$ cat config.mk
export PLATFORM = asap7
export DESIGN_NAME = mgmt_data_channel_req_tracker
export DESIGN_NICKNAME = d
export VERILOG_FILES = /design/src/rtl/mgmt_data_channel_req_tracker.sv
export SDC_FILE = /design/constraint.sdc
export NUM_CORES = 1
export LEC_CHECK = 0
export ABC_AREA = 1
export BUFFER_PORTS_ARGS = -buffer_cell BUFx2_ASAP7_75t_R
export CAP_MARGIN = 20
export CORE_MARGIN = 2
export CORE_UTILIZATION = 26
export CORNER = BC
export DETAILED_ROUTE_END_ITERATION = 6
export PLACE_DENSITY = 0.56
export SLEW_MARGIN = 20
export SYNTH_ARGS = -nofsm -noshare
export SYNTH_HDL_FRONTEND = slang
export SYNTH_SLANG_ARGS = --single-unit
$ cat constraint.sdc
# times in ps, capacitances in fF
create_clock -name clk -period 240 [get_ports clk]
set_input_delay 0 -clock clk [delete_from_list [all_inputs] [get_ports clk]]
set_output_delay 0 -clock clk [all_outputs]
set_load 3 [all_outputs]
$ cat src/rtl/mgmt_data_channel_req_tracker.sv
// mgmt_data_channel_req_tracker
//   Sits between the management host bridge and mgmt_data_channel_controller.
//   Host requests are queued in a small FIFO. Each one is stamped with a rolling
//   tag when it is popped, and then issued on the controller's valid/ack
//   handshake. Only one request is outstanding at a time. Every issued request
//   produces exactly one host response: the tag-matched controller frame, or a
//   synthesized error frame on timeout or link loss.
//
// Ports
//   clk, reset_n            clock, async active-low reset
//   host_req_valid/ready    host request handshake (ready = FIFO not full)
//   host_req                host payload (incoming tag ignored)
//   host_res_valid/host_res one-cycle response pulse + payload
//   dc_req_valid/ack/dc_req request side of the controller
//   dc_res_valid/dc_res     response side of the controller
//   local_link_state        PHY link state; only operational_st allows traffic
//   data_channel_rst        sync flush: FIFO emptied, FSM to IDLE, no response
//   fifo_level              FIFO occupancy
//   timeout_cnt, stale_cnt  saturating event counters

package mgmt_data_channel_pkg;
  typedef enum logic [1:0] {
    disabled_st, training_st, operational_st, error_st
  } link_state_t;

  typedef enum logic [1:0] {
    READ_CMD, WRITE_CMD, CRC_ERROR, NOP_CMD
  } command_t;

  localparam int TAG_W = 4;

  typedef struct packed {
    command_t         command;
    logic [15:0]      address;
    logic [31:0]      data;
    logic [TAG_W-1:0] tag;
    logic             operation_status;
  } Data_channel_payload_t;
endpackage

module mgmt_data_channel_req_tracker
  import mgmt_data_channel_pkg::*;
#(
  parameter int FIFO_DEPTH     = 4,
  parameter int TIMEOUT_CYCLES = 1024
) (
  input  logic                          clk,
  input  logic                          reset_n,
  input  logic                          host_req_valid,
  output logic                          host_req_ready,
  input  Data_channel_payload_t         host_req,
  output logic                          host_res_valid,
  output Data_channel_payload_t         host_res,
  output logic                          dc_req_valid,
  input  logic                          dc_req_ack,
  output Data_channel_payload_t         dc_req,
  input  logic                          dc_res_valid,
  input  Data_channel_payload_t         dc_res,
  input  link_state_t                   local_link_state,
  input  logic                          data_channel_rst,
  output logic [$clog2(FIFO_DEPTH):0]   fifo_level,
  output logic [15:0]                   timeout_cnt,
  output logic [15:0]                   stale_cnt
);

  localparam int AW  = $clog2(FIFO_DEPTH);
  localparam int LW  = AW + 1;
  localparam int WCW = $clog2(TIMEOUT_CYCLES) + 1;

  typedef enum logic [1:0] {IDLE, ISSUE, WAIT_RES, RESP} state_t;

  state_t                state, state_nxt;
  Data_channel_payload_t mem [FIFO_DEPTH];
  logic [AW-1:0]         wr_ptr, rd_ptr;
  logic [TAG_W-1:0]      tag_cnt;
  logic [WCW-1:0]        wait_cnt;

  logic                  push, pop;
  logic                  link_ok, tag_match, timeout_now;
  logic                  res_load, res_synth, timeout_hit, stale_hit;
  Data_channel_payload_t issue_req, synth_res;

  assign link_ok        = (local_link_state == operational_st);
  assign host_req_ready = (fifo_level != LW'(FIFO_DEPTH));
  // A flush in the same cycle discards the incoming request too.
  assign push           = host_req_valid && host_req_ready && !data_channel_rst;
  assign dc_req_valid   = (state == ISSUE);
  assign tag_match      = dc_res_valid && (dc_res.tag == dc_req.tag);
  assign timeout_now    = (wait_cnt == WCW'(TIMEOUT_CYCLES - 1));

  always_comb begin
    issue_req     = mem[rd_ptr];
    issue_req.tag = tag_cnt;
    synth_res                  = dc_req;
    synth_res.operation_status = 1'b1;
    synth_res.data             = '0;
  end

  // ---------------- FSM ----------------
  always_ff @(posedge clk or negedge reset_n) begin
    if (!reset_n) state <= IDLE;
    else          state <= state_nxt;
  end

  always_comb begin
    state_nxt   = state;
    pop         = 1'b0;
    res_load    = 1'b0;
    res_synth   = 1'b0;
    timeout_hit = 1'b0;
    stale_hit   = 1'b0;
    case (state)
      IDLE: if (fifo_level != '0 && link_ok) begin
        pop       = 1'b1;
        state_nxt = ISSUE;
      end
      // Link loss aborts the request even if ack arrives in the same cycle.
      ISSUE: if (!link_ok) begin
        res_synth = 1'b1;
        state_nxt = RESP;
      end else if (dc_req_ack) begin
        state_nxt = WAIT_RES;
      end
      // Priority: matching response > link loss > timeout.
      WAIT_RES: begin
        stale_hit = dc_res_valid && !tag_match;
        if (tag_match) begin
          res_load  = 1'b1;
          state_nxt = RESP;
        end else if (!link_ok) begin
          res_synth = 1'b1;
          state_nxt = RESP;
        end else if (timeout_now) begin
          res_synth   = 1'b1;
          timeout_hit = 1'b1;
          state_nxt   = RESP;
        end
      end
      RESP: state_nxt = IDLE;
      default: state_nxt = IDLE;
    endcase
    if (data_channel_rst) begin
      state_nxt   = IDLE;
      pop         = 1'b0;
      res_load    = 1'b0;
      res_synth   = 1'b0;
      timeout_hit = 1'b0;
      stale_hit   = 1'b0;
    end
  end

  // ---------------- FIFO ----------------
  always_ff @(posedge clk) begin
    if (push) mem[wr_ptr] <= host_req;
  end

  always_ff @(posedge clk or negedge reset_n) begin
    if (!reset_n) begin
      wr_ptr     <= '0;
      rd_ptr     <= '0;
      fifo_level <= '0;
    end else if (data_channel_rst) begin
      wr_ptr     <= '0;
      rd_ptr     <= '0;
      fifo_level <= '0;
    end else begin
      if (push) wr_ptr <= wr_ptr + AW'(1);
      if (pop)  rd_ptr <= rd_ptr + AW'(1);
      case ({push, pop})
        2'b10:   fifo_level <= fifo_level + LW'(1);
        2'b01:   fifo_level <= fifo_level - LW'(1);
        default: fifo_level <= fifo_level;
      endcase
    end
  end

  // ---------------- datapath ----------------
  always_ff @(posedge clk or negedge reset_n) begin
    if (!reset_n) begin
      dc_req         <= '0;
      tag_cnt        <= '0;
      wait_cnt       <= '0;
      host_res       <= '0;
      host_res_valid <= 1'b0;
      timeout_cnt    <= '0;
      stale_cnt      <= '0;
    end else begin
      if (pop) begin
        dc_req  <= issue_req;
        tag_cnt <= tag_cnt + TAG_W'(1);
      end
      // Zero on every cycle outside WAIT_RES, so it reads 0 on entry.
      if (state != WAIT_RES) wait_cnt <= '0;
      else                   wait_cnt <= wait_cnt + WCW'(1);
      if (res_load)       host_res <= dc_res;
      else if (res_synth) host_res <= synth_res;
      // The response pulse follows the RESP cycle so host_res is settled.
      host_res_valid <= (state == RESP) && !data_channel_rst;
      if (timeout_hit && timeout_cnt != 16'hFFFF) timeout_cnt <= timeout_cnt + 16'd1;
      if (stale_hit && stale_cnt != 16'hFFFF)     stale_cnt   <= stale_cnt + 16'd1;
    end
  end

endmodule
# Yosys cells after proc, flatten, opt, wreduce, memory -nomap -nowiden
# Memory sizes are Yosys's and may differ from the RTL's. A register that Yosys moved wholly into a read port is not among the register bits.
# Index checks and enable logic that the tools add are counted.
word_totals:
  regBits: 116
  latch_bits: 0
  mem_bits_rw: 220
  rom_bits: 0
  input_bits: 118
  out_inout_bits: 148
  word_cells: 94
  mem_count: 1
mem_list:
  columns: ["memory", "words", "word_bits", "rd", "rd_ports_with_merged_regs", "write_ports", "line", "text"]
  rows:
  - ["mem", 4, 55, 1, 1, 1, "73", "Data_channel_payload_t mem [FIFO_DEPTH];"]
classes:
  add_sub_neg: 8
  multipliers: 0
  n_div: 0
  order_cmp: 0
  eq_ne: 15
  shift: 0
  n_mux: 37
  bitwise: 0
  n_reduce_logical: 18
op_table:
  columns: ["op", "count"]
  rows:
  - ["55-bit two-way mux", 2]
  - ["16-bit by 1-bit adder with 16-bit output, second input constant", 2]
  - ["16-bit inequality test, second input constant", 2]
  - ["2-bit two-way mux", 11]
  - ["1-bit two-way mux", 19]
  - ["11-bit by 1-bit adder with 11-bit output, second input constant", 1]
  - ["11-bit by 10-bit == test with 1-bit output, second input constant", 1]
  - ["11-bit two-way mux", 1]
  - ["2-bit == test, second input constant", 4]
  - ["1-bit logical AND", 8]
  - ["2-bit one-hot mux with 4 select lines", 1]
  - ["3-bit inequality test, second input constant", 2]
  - ["3-bit one-hot mux with 2 select lines", 1]
  - ["2-bit nonzero test", 3]
  - ["3-bit nonzero test", 2]
  - ["5-bit inequality test, second input constant", 1]
  - ["2-bit by 1-bit adder with 2-bit output, second input constant", 2]
  - ["4-bit by 1-bit adder with 4-bit output, second input constant", 1]
  - ["2-bit by 1-bit == test with 1-bit output, second input constant", 2]
  - ["4-bit == test", 1]
  - ["4-bit inequality test, second input constant", 1]
  - ["3-bit by 1-bit adder with 3-bit output, second input constant", 1]
  - ["1-bit zero test", 3]
  - ["3-bit two-way mux", 1]
  - ["5 further kinds", 5]

# Longest topological paths before layout
# Gate-level depths: netlist of run 1.
logic_depth:
  depth_word: 8
  ltp_mapped: 11
  depth_no_buf: 10

# Worst setup path before layout of run 1
# Ideal clock, no wire load.
synth_path:
  path_type: "flip-flop to flip-flop"
  startpoint: "register wait_cnt[2]"
  endpoint: "register host_res[43] (netlist bit)"
  setup_time_ps: 14.8
  t_arrival_ps: 220.4
  required_time_ps: 225.2
  slack_ps: 4.8
  path_stages_with_launch: 12
  n_path_buf: 1
  synth_period_minus_slack_ps: 235.2
  path_cell_list: "DFFASRHQNx1 NOR2x2 NAND2x2 NOR3x2 NAND2x2 NOR2x1 NAND2x2 NAND2x2 INVx4 BUFx12f NAND2x2 NAND2x2"
synth_via:
  elab_chain_cells: 7
synth_lines:
  columns: ["item", "line", "text"]
  rows:
  - ["from (decl)", "76", "logic [WCW-1:0] wait_cnt;"]
  - ["from (signal assigned)", "194", "else wait_cnt <= wait_cnt + WCW'(1);"]
  - ["11-bit by 10-bit == test with 1-bit output", "89", "assign timeout_now = (wait_cnt == WCW'(TIMEOUT_CYCLES - 1));"]
  - ["1-bit two-way mux", "133", "end else if (timeout_now) begin"]
  - ["1-bit two-way mux", "130", "end else if (!link_ok) begin"]
  - ["1-bit two-way mux", "127", "if (tag_match) begin"]
  - ["1-bit one-hot mux with 2 select lines", "112", "case (state)"]
  - ["1-bit two-way mux", "142", "if (data_channel_rst) begin"]
  - ["2-bit nonzero test (no line)", null, null]
  - ["to (signal assigned)", "195", "if (res_load) host_res <= dc_res;"]
  - ["to (signal assigned)", "196", "else if (res_synth) host_res <= synth_res;"]
  - ["to (decl)", "53", "output Data_channel_payload_t host_res,"]
# Every way passes these cells.
# A chain may end at the register's enable or synchronous reset.

# Worst setup path in the final report of run 1
layout_path:
  startpoint: "register wait_cnt[0]"
  endpoint: "register host_res[39] (netlist bit)"
# Same word-level chain as after synthesis.

==> results of run 1 <==
## through the flow
| step | setup TNS [ps] | instances | total power (uW) |
|---|---|---|---|
| detailed placement | 0 | 2607 | 7700 |
| CTS | 0 | 3177 | 9680 |
| global route | -133 | 3250 | 10000 |
| global placement | 0 | 2607 | 7670 |
| finish | -31.4 | 3250 | 9680 |
| floorplan | 0 | 2085 | 6880 |
## synthesized netlist by cell type
cell / number
DFFHQNx1: 204
XOR2x2: 30
OA21x2: 165
OR4x1: 2
OAI22x1: 32
INVx2: 5
OR3x1: 1
NAND3x1: 4
NAND2x2: 27
DFFASRHQNx1: 167
XNOR2x2: 3
NOR3x1: 4
BUFx3: 15
AND4x1: 1
AO21x1: 187
OA211x2: 1
AND3x1: 81
AND2x2: 11
OAI21x1: 46
INVx4: 1
BUFx6f: 5
AOI21x1: 12
AOI211x1: 1
INVx1: 261
BUFx4f: 1
BUFx2: 95
NOR2x1: 144
BUFx12f: 1
NAND2x1: 352
OA22x2: 1
OR2x2: 1
AO32x1: 51
NOR3x2: 1
NOR2x2: 5
TIEHIx1: 1
## sequential cells by signal, indices dropped and copies added (netlist names), 3 cells and up
name / cells
stale_cnt: 16
tag_cnt: 4
wait_cnt: 11
dc_req: 55
mem: 204
fifo_level: 3
timeout_cnt: 16
host_res: 55
## worst max path at each step
stage                      startpoint      endpoint  slack, ps  depth (start not counted)
after floorplan           wait_cnt[2]  host_res[43]          5                         11
after global placement    wait_cnt[2]  host_res[42]          4                         10
after detailed placement  wait_cnt[2]  host_res[39]          1                         10
after CTS                 wait_cnt[2]  host_res[39]        0.8                         10
after global routing      wait_cnt[0]  host_res[38]        -12                         10
final                     wait_cnt[0]  host_res[39]         -5                         10
## cell families (layout without fill, tap and decap cells)
| kind of cell | after synthesis | after routing | synth area share, % |
|---|---|---|---|
| AND/OR/NAND/NOR | 634 | 634 | 22.5 |
| flip-flops | 371 | 371 | 47.5 |
| buffers and inverters | 384 | 1258 | 8.18 |
| other | 1 | 167 | 0.0169 |
| XOR/XNOR | 33 | 33 | 2.05 |
| AO/OA/AOI/OAI | 496 | 496 | 19.7 |
## layer usage
metal	vias up	GRT usage [%]	routed length [um]
M5	0	1.26	242
M6	0	0	0
M2	11300	14.9	2810
M7	-	0	0
M4	180	1.51	561
M1	7996	-	-
M3	1016	13.2	3450
## tightest hold or removal path, delay by kind of cell
family   cells  cell delay [ps]
buf+inv      4               97
## report_power, final
group / total [uW] / switching, uW / internal (uW)
sequential: 4080 / 579 / 3500
clock: 1770 / 892 / 879
combinational: 3830 / 1880 / 1950
total: 9680 / 3350 / 6330
## repair_timing
action / in CTS / in global routing
hold buffers: 530 / 61
endpoints found under the hold margin: 452 / 27
pin swaps: 0 / 13
setup buffers: 0 / 12
resized for setup: 1 / 13
setup endpoints to repair: 5 / 79
## area by class of cell
type | instances | area (sq um) | area share, %
inverters | 267 | 11.9 | 3.43
multi-input cells | 1163 | 115 | 33.1
well taps | 291 | 8.49 | 2.44
clock buffers | 25 | 7.14 | 2.05
tie cells | 167 | 7.30 | 2.10
repair buffers | 951 | 73.5 | 21.1
flip-flops and latches | 371 | 123 | 35.3
clock inverters | 15 | 1.62 | 0.465
==> metrics, run 1 <==
Final Hold Vio Count=4; Reg-to-Reg End=host_res[39]; CP cell instances=NOR2x2 -> NAND2x2 -> NOR3x2 -> NAND2x2 -> NOR2x1 -> NAND2x2 -> NAND2x2 -> BUFx24 -> NAND2x2 -> NAND2x1; ANT cells=0; Power Density=~28,000 nW/um^2; Period Utilization, post-route=102%; area of the die=1260 sq um; Final nets=3,061; Worst Skew=8.21 ps; worst slack, placed=1.20 ps; VDD IR max=around 0.008 V; Rel. slew slack=between 40% and 50%; Util after Layout=35.3%; share of layout cells above drive strength 1=42.4%; Mapped Avg Cell Area=0.135 sq um; minimum clock period=245 ps; failing checks=hold timing, setup timing; Worst-path clk slew=20 ps; vias in the first global route=19.0k; worst-path cell with the longest stage delay=DFFASRHQNx1; Final Setup Violations=10; Initial Utilization=26.3%; leading cell type in the layout, fill and taps excluded=BUFx2; via count=20.5k; largest net degree at the start of global routing=55; Synth cell types=35; Worst-Margin Slew=~190 ps; Die X=around 36 um; Yosys reg bits=371; post-detailed-route DRC marker count=0; DP Wirelength=just under 5000 um; final WL=7070 um; core area=984 sq um; reg2reg start=wait_cnt[0]; synthesis-to-layout area growth=34.6%; routed vias/inst=about 6.3; Rows=116; RSZ-0062 raised after global routing=yes; design area=around 350 sq um; R2R setup slack=-5 ps; final setup margin=-5.44 ps; H-tree lvl count=1; Setup crit end kind=flop; grt ovf=0; Crit path max-delay family=simple AND/OR/NAND/NOR gates; max cap viols=0; post-route ant nets=0; Syn Std Cell Area=around 260 sq um; worst endpoint required time=305 ps; worst-skew pair later-pin latency=74 ps; CTS sink count=371; outcome=finished, violations left; Buf/Inv on CP=1; Ys Warns=1; Final Max Slew Viols=0; share of the synthesized area in the top cell type=24.5%; DRT iter0 DRCs=375; # IOs=about 270; most frequent cells in the layout=851 x BUFx2, 343 x NAND2x1, 260 x INVx1, 204 x DFFHQNx1, 186 x AO21x1; FILL cells=4,564; gpl congestion=0.550; area post-placement=294 sq um; Worst EP arrival=311 ps; crit path max fanout=40; leakage power=0.199 uW; Max Fclk=4070 MHz; 1st-pass router iterations=4; area leader, netlist=DFFASRHQNx1; startpoint types=flop; GRT Util Overall=between 6 and 7%; CTS tree=done; Port-buffer cells=261; clk root buf=BUFx8; WL per Instance=2.17 um; Mapped Cells=1,919; maximum root-to-sink buffer count=3; cell count of the worst reg-to-reg path=10; crit path kind=reg2reg; Seq/Total Area, Yosys=47.5%; Die Y=between 30 and 40 um; min-delay worst type=in2async; first-pass GRT wire length=10,500 um; max incr delay on CP=between 50 and 60 ps; top post-synthesis cells by area=DFFASRHQNx1 24%, DFFHQNx1 23%, NAND2x1 12%; Crit path top cell by count=NAND2x2; hold slack final=-2.85 ps; TritonCTS Buffers=22
Note: power is estimated with default switching activity, not from simulation.
==> run 2, diff against run 1 <==
SKIP_LAST_GASP = 1   (was default)
==> metrics, run 2 (synthesized netlist as in run 1, its figures left out) <==
footprint of the multi-input gates=115 sq um (unchanged); Util after Layout=35.3% (about the same); first-pass GRT wire length=10,500 um (unchanged); leading cell type in the layout, fill and taps excluded=BUFx2; Worst-path clk slew=20 ps (about the same); max cap viols=0 (unchanged); failing checks=hold timing, setup timing; Rel. slew slack=41.1% (+0.61 points); worst endpoint required time=308 ps (+3 ps); DP Wirelength=4810 um (unchanged); post-route ant nets=0 (unchanged); max reg flops=204 (unchanged); vias in the first global route=19.0k (unchanged); via count=20.5k (+0.0098%); FILL cells=4,565 (+0.022%); WL per Instance=2.17 um (about the same); hold slack final=-2.68 ps (+0.162 ps); FF+latch area=123 sq um (unchanged); core area=984 sq um (unchanged); Rows=116 (unchanged); Cells after DPL=2,607 (unchanged); routed vias/inst=6.30 (about the same); Die Y=35.5 um (unchanged); ANT cells=0 (unchanged); maximum root-to-sink buffer count=3 (unchanged); grt ovf=0 (unchanged); Final Max Slew Viols=0 (unchanged); area of the die=1260 sq um (unchanged); post-detailed-route DRC marker count=0 (unchanged); 1st-pass router iterations=4 (unchanged); Period Utilization, post-route=103% (+0.49 points); Final Setup Violations=9 (-1); synthesis-to-layout area growth=34.5% (about the same); CTS tree=done; RSZ-0062 raised after global routing=yes; non-filler cells in the finished layout=3,250 (unchanged); TNS Setup=-32.7 ps (-1.29 ps); clk root buf=BUFx8; DRT iter0 DRCs=384 (+2.4%); worst slack, placed=1.20 ps (unchanged); crit path kind=reg2reg; Critical Path Source=dc_req[4]; Worst-Margin Slew=188 ps (-1.94 ps); largest net degree at the start of global routing=55 (unchanged); # IOs=266 (unchanged); Worst Skew=8.21 ps (-0.00530 ps); Power Density=27,800 nW/um^2 (about the same); crit path max fanout=40 (unchanged); Max Fclk=4060 MHz (-0.47%); Largest regs=mem x204, dc_req x55, host_res x55; VDD IR max=0.00796 V (about the same); most frequent cells in the layout=851 x BUFx2, 343 x NAND2x1, 260 x INVx1, 204 x DFFHQNx1, 186 x AO21x1; gpl congestion=0.550 (unchanged); min-delay worst type=in2async; minimum clock period=247 ps (+1.16 ps); final setup margin=-6.60 ps (-1.16 ps); final WL=7060 um (about the same); CTS sink count=371 (unchanged); Final Hold Vio Count=4 (unchanged); Port-buffer cells=261 (unchanged); Die X=35.5 um (unchanged); Setup crit end kind=flop; outcome=finished, violations left; leakage power=0.199 uW (about the same); TritonCTS Buffers=22 (unchanged); worst-skew pair later-pin latency=74 ps (about the same); Initial Utilization=26.3% (unchanged); GRT Util Overall=6.36% (unchanged); reg2reg start=dc_req[4]; Worst EP arrival=314 ps (+4 ps); Most flops, register=mem; share of layout cells above drive strength 1=42.4% (unchanged); startpoint types=flop; Final nets=3,061 (unchanged); H-tree lvl count=1 (unchanged)
-- run 2: timing repair --
action | 4_1_cts | 5_1_grt
endpoints found under the hold margin | 452 | 27
setup buffers | 0 | 12
pin swaps | 0 | 11
endpoints found under the setup margin | 5 | 79
resized for setup | 1 | 12
hold buffers | 530 | 61
-- run 2: layout make-up --
class | count | area share [%]
clock buffers | 25 | 2.05
clock inverters | 15 | 0.465
inverters | 267 | 3.43
multi-input cells | 1163 | 33.1
flip-flops and latches | 371 | 35.3
well taps | 291 | 2.44
tie cells | 167 | 2.10
repair buffers | 951 | 21.1
-- run 2: stage by stage --
| stage | power, uW | area (sq um) |
|---|---|---|
| after floorplan | 6880 | 266 |
| after global placement | 7670 | 294 |
| after detailed placement | 7700 | 294 |
| after CTS | 9680 | 342 |
| after global routing | 10000 | 348 |
| final | 9670 | 348 |
-- run 2: worst paths after layout --
| check | slack, ps | cells past startpoint | end |
|---|---|---|---|
| worst max-delay path | -7 | 10 | host_res[41] |
| worst min-delay path | -3 | 4 | host_res[45] |
| worst max register to register | -7 | 10 | host_res[41] |
| worst min register to register | 38 | 1 | host_res[28] |
| max in group asynchronous | 148 | 5 | dc_req[47] |
| min in group clk | -0.3 | 8 | host_res[46] |
-- run 2: worst max-delay path, stage by stage, from the launching register on --
cell	delay [ps]
DFFASRHQNx1	45
XNOR2x2	28
NOR2x1	8
INVx1	11
OAI21x1	14
NOR2x1	15
NAND2x2	15
NAND2x2	13
BUFx24	25
NAND2x2	25
NAND2x1	8
-- run 2: metal layers --
layer	wire length, um	vias up	GRT usage [%]
M7	0	-	0
M3	3450	1022	13.2
M5	240	0	1.26
M1	-	7996	-
M2	2810	11300	14.9
M6	0	0	0
M4	562	176	1.51
-- run 2: report_power, final --
group,internal (uW),switching (uW),total (uW)
logic,1950,1880,3830
registers,3500,579,4080
clock network,879,891,1770
total,6330,3350,9670
==> run 3, diff against run 2 <==
CORE_UTILIZATION = 50   (was 26)
PLACE_DENSITY = 0.84   (was 0.56)
==> metrics, run 3 (synthesized netlist as in run 1, its figures left out) <==
CP cell instances=NOR2x2 -> NAND2x2 -> NOR3x2 -> NAND2x2 -> NOR2x1 -> NAND2x2 -> NAND2x2 -> BUFx12f -> OAI22x1; Final nets=3,003 (-1.9%); maximum root-to-sink buffer count=3 (unchanged); Rows=83 (-28%); Worst Skew=7.92 ps (-0.288 ps); Setup crit end kind=flop; area of the die=715 sq um (-43%); area post-placement=288 sq um (-2.1%); Crit path max-delay family=simple AND/OR/NAND/NOR gates; VDD IR max=0.0109 V (+37%); CTS sink count=371 (unchanged); Buf/Inv on CP=1 (-1); hold slack final=0.690 ps (+3.37 ps); Worst EP arrival=299 ps (-15 ps); clk root buf=BUFx8; Die X=26.7 um (-25%); max cap viols=0 (unchanged); max incr delay on CP=53 ps (+8 ps); via count=22.0k (+7.5%); GRT Util Overall=11.5% (+5.1 points); grt ovf=0 (unchanged); 1st-pass router iterations=5 (+1); Port-buffer cells=261 (unchanged); H-tree lvl count=1 (unchanged); first-pass GRT wire length=10,600 um (+1.1%); Final Hold Vio Count=0 (-4); Crit path top cell by count=NAND2x2; vias in the first global route=19.4k (+1.9%); TritonCTS Buffers=20 (-9.1%); Worst-path clk slew=20 ps (about the same); Max Fclk=4040 MHz (-0.39%); leading cell type in the layout, fill and taps excluded=BUFx2; WL per Instance=2.52 um (+16%); startpoint types=flop; Cells after DPL=2,461 (-5.6%); core area=508 sq um (-48%); outcome=finished, violations left; Initial Utilization=50.8% (+25 points); leakage power=0.196 uW (-1.7%); Rel. slew slack=43.5% (+2.4 points); Period Utilization, post-route=103% (+0.40 points); non-filler cells in the finished layout=3,065 (-5.7%); design area=340 sq um (-2.3%); post-route ant nets=0 (unchanged); routed vias/inst=7.18 (+14%); most frequent cells in the layout=797 x BUFx2, 349 x NAND2x1, 258 x INVx1, 204 x DFFHQNx1, 187 x AO21x1; crit path max fanout=29 (-28%); final setup margin=-7.56 ps (-0.961 ps); worst-path cell with the longest stage delay=DFFASRHQNx1; Power Density=29,000 nW/um^2 (+4.2%); post-detailed-route DRC marker count=0 (unchanged); minimum clock period=248 ps (+0.961 ps); gpl congestion=0.563 (+2.2%); max reg flops=204 (unchanged); synthesis-to-layout area growth=31.5%; Util after Layout=66.9% (+32 points); largest net degree at the start of global routing=57 (+3.6%); worst-skew pair later-pin latency=71 ps (-3 ps); failing checks=setup timing; crit path kind=reg2reg; final WL=7710 um (+9.2%); Largest regs=mem x204, dc_req x55, host_res x55; Most flops, register=mem; worst endpoint required time=292 ps (-16 ps); min-delay worst type=in2reg; Worst-Margin Slew=181 ps (-7.63 ps); DRT iter0 DRCs=540 (+41%); ANT cells=0 (unchanged); Final Max Slew Viols=0 (unchanged); Die Y=26.7 um (-25%); share of layout cells above drive strength 1=41.2% (-1.2 points); Final Setup Violations=40 (+31); # IOs=266 (unchanged); RSZ-0062 raised after global routing=yes; CTS tree=done; DP Wirelength=4120 um (-14%)
[run 3: what timing repair did]
item | CTS | global route
gates resized for setup | 1 | 17
gates cloned | 0 | 3
hold buffers | 501 | 34
setup buffers | 0 | 30
pin swaps | 0 | 10
setup endpoints to repair | 6 | 137
hold endpoints to repair | 372 | 18
[run 3: layout make-up]
cell class	count	area (sq um)
inverter	267	11.9
clock buffer	31	8.02
fill	2021	168
clock inverter	5	0.612
timing repair buffer	894	69.2
multi-input combinational	1164	115
tie	167	7.30
tap	166	4.84
sequential	371	123
[run 3: worst min-delay path, cell delays in order]
cell and delay (ps):
BUFx2 11, BUFx2 12, BUFx2 13, BUFx2 13, INVx1 5, BUFx2 12, OAI22x1 6, BUFx2 14
[run 3: stage by stage]
step	TNS, ps	total power [uW]	setup WS, ps
2_1_floorplan	0	6880	4.85
3_3_place_gp	0	7570	5.85
3_5_place_dp	0	7620	2.34
4_1_cts	0	9590	0.318
5_1_grt	-250	10100	-8.11
6_report	-124	9850	-7.56
[run 3: path summary, 6_finish.rpt]
path	to	from	slack (ps)	depth (start not counted)
max	host_res[22]	wait_cnt[2]	-8	9
min reg2reg	host_res[30]	host_res[30]	39	1
min in group asynchronous	timeout_cnt[5]	reset_n	5	6
max reg2reg	host_res[22]	wait_cnt[2]	-8	9
min	host_res[11]	dc_res[11]	0.7	8
max in group asynchronous	host_res[19]	reset_n	153	7
[run 3: power breakdown]
group	switching [uW]	internal, uW	total (uW)
clock	841	946	1790
sequential	615	3500	4110
combinational	1960	1990	3950
[run 3: per-layer routing]
layer | routed length [um] | share of wire, % | vias to the layer above | global-route usage (%)
M3 | 3890 | 50 | 2185 | 25.1
M1 | - | - | 7879 | -
M2 | 2300 | 30 | 11600 | 24.5
M4 | 1040 | 14 | 352 | 2.73
M6 | 4 | 0.052 | 6 | 0
M7 | 13 | 0.17 | - | 0
M5 | 454 | 5.9 | 8 | 3.13
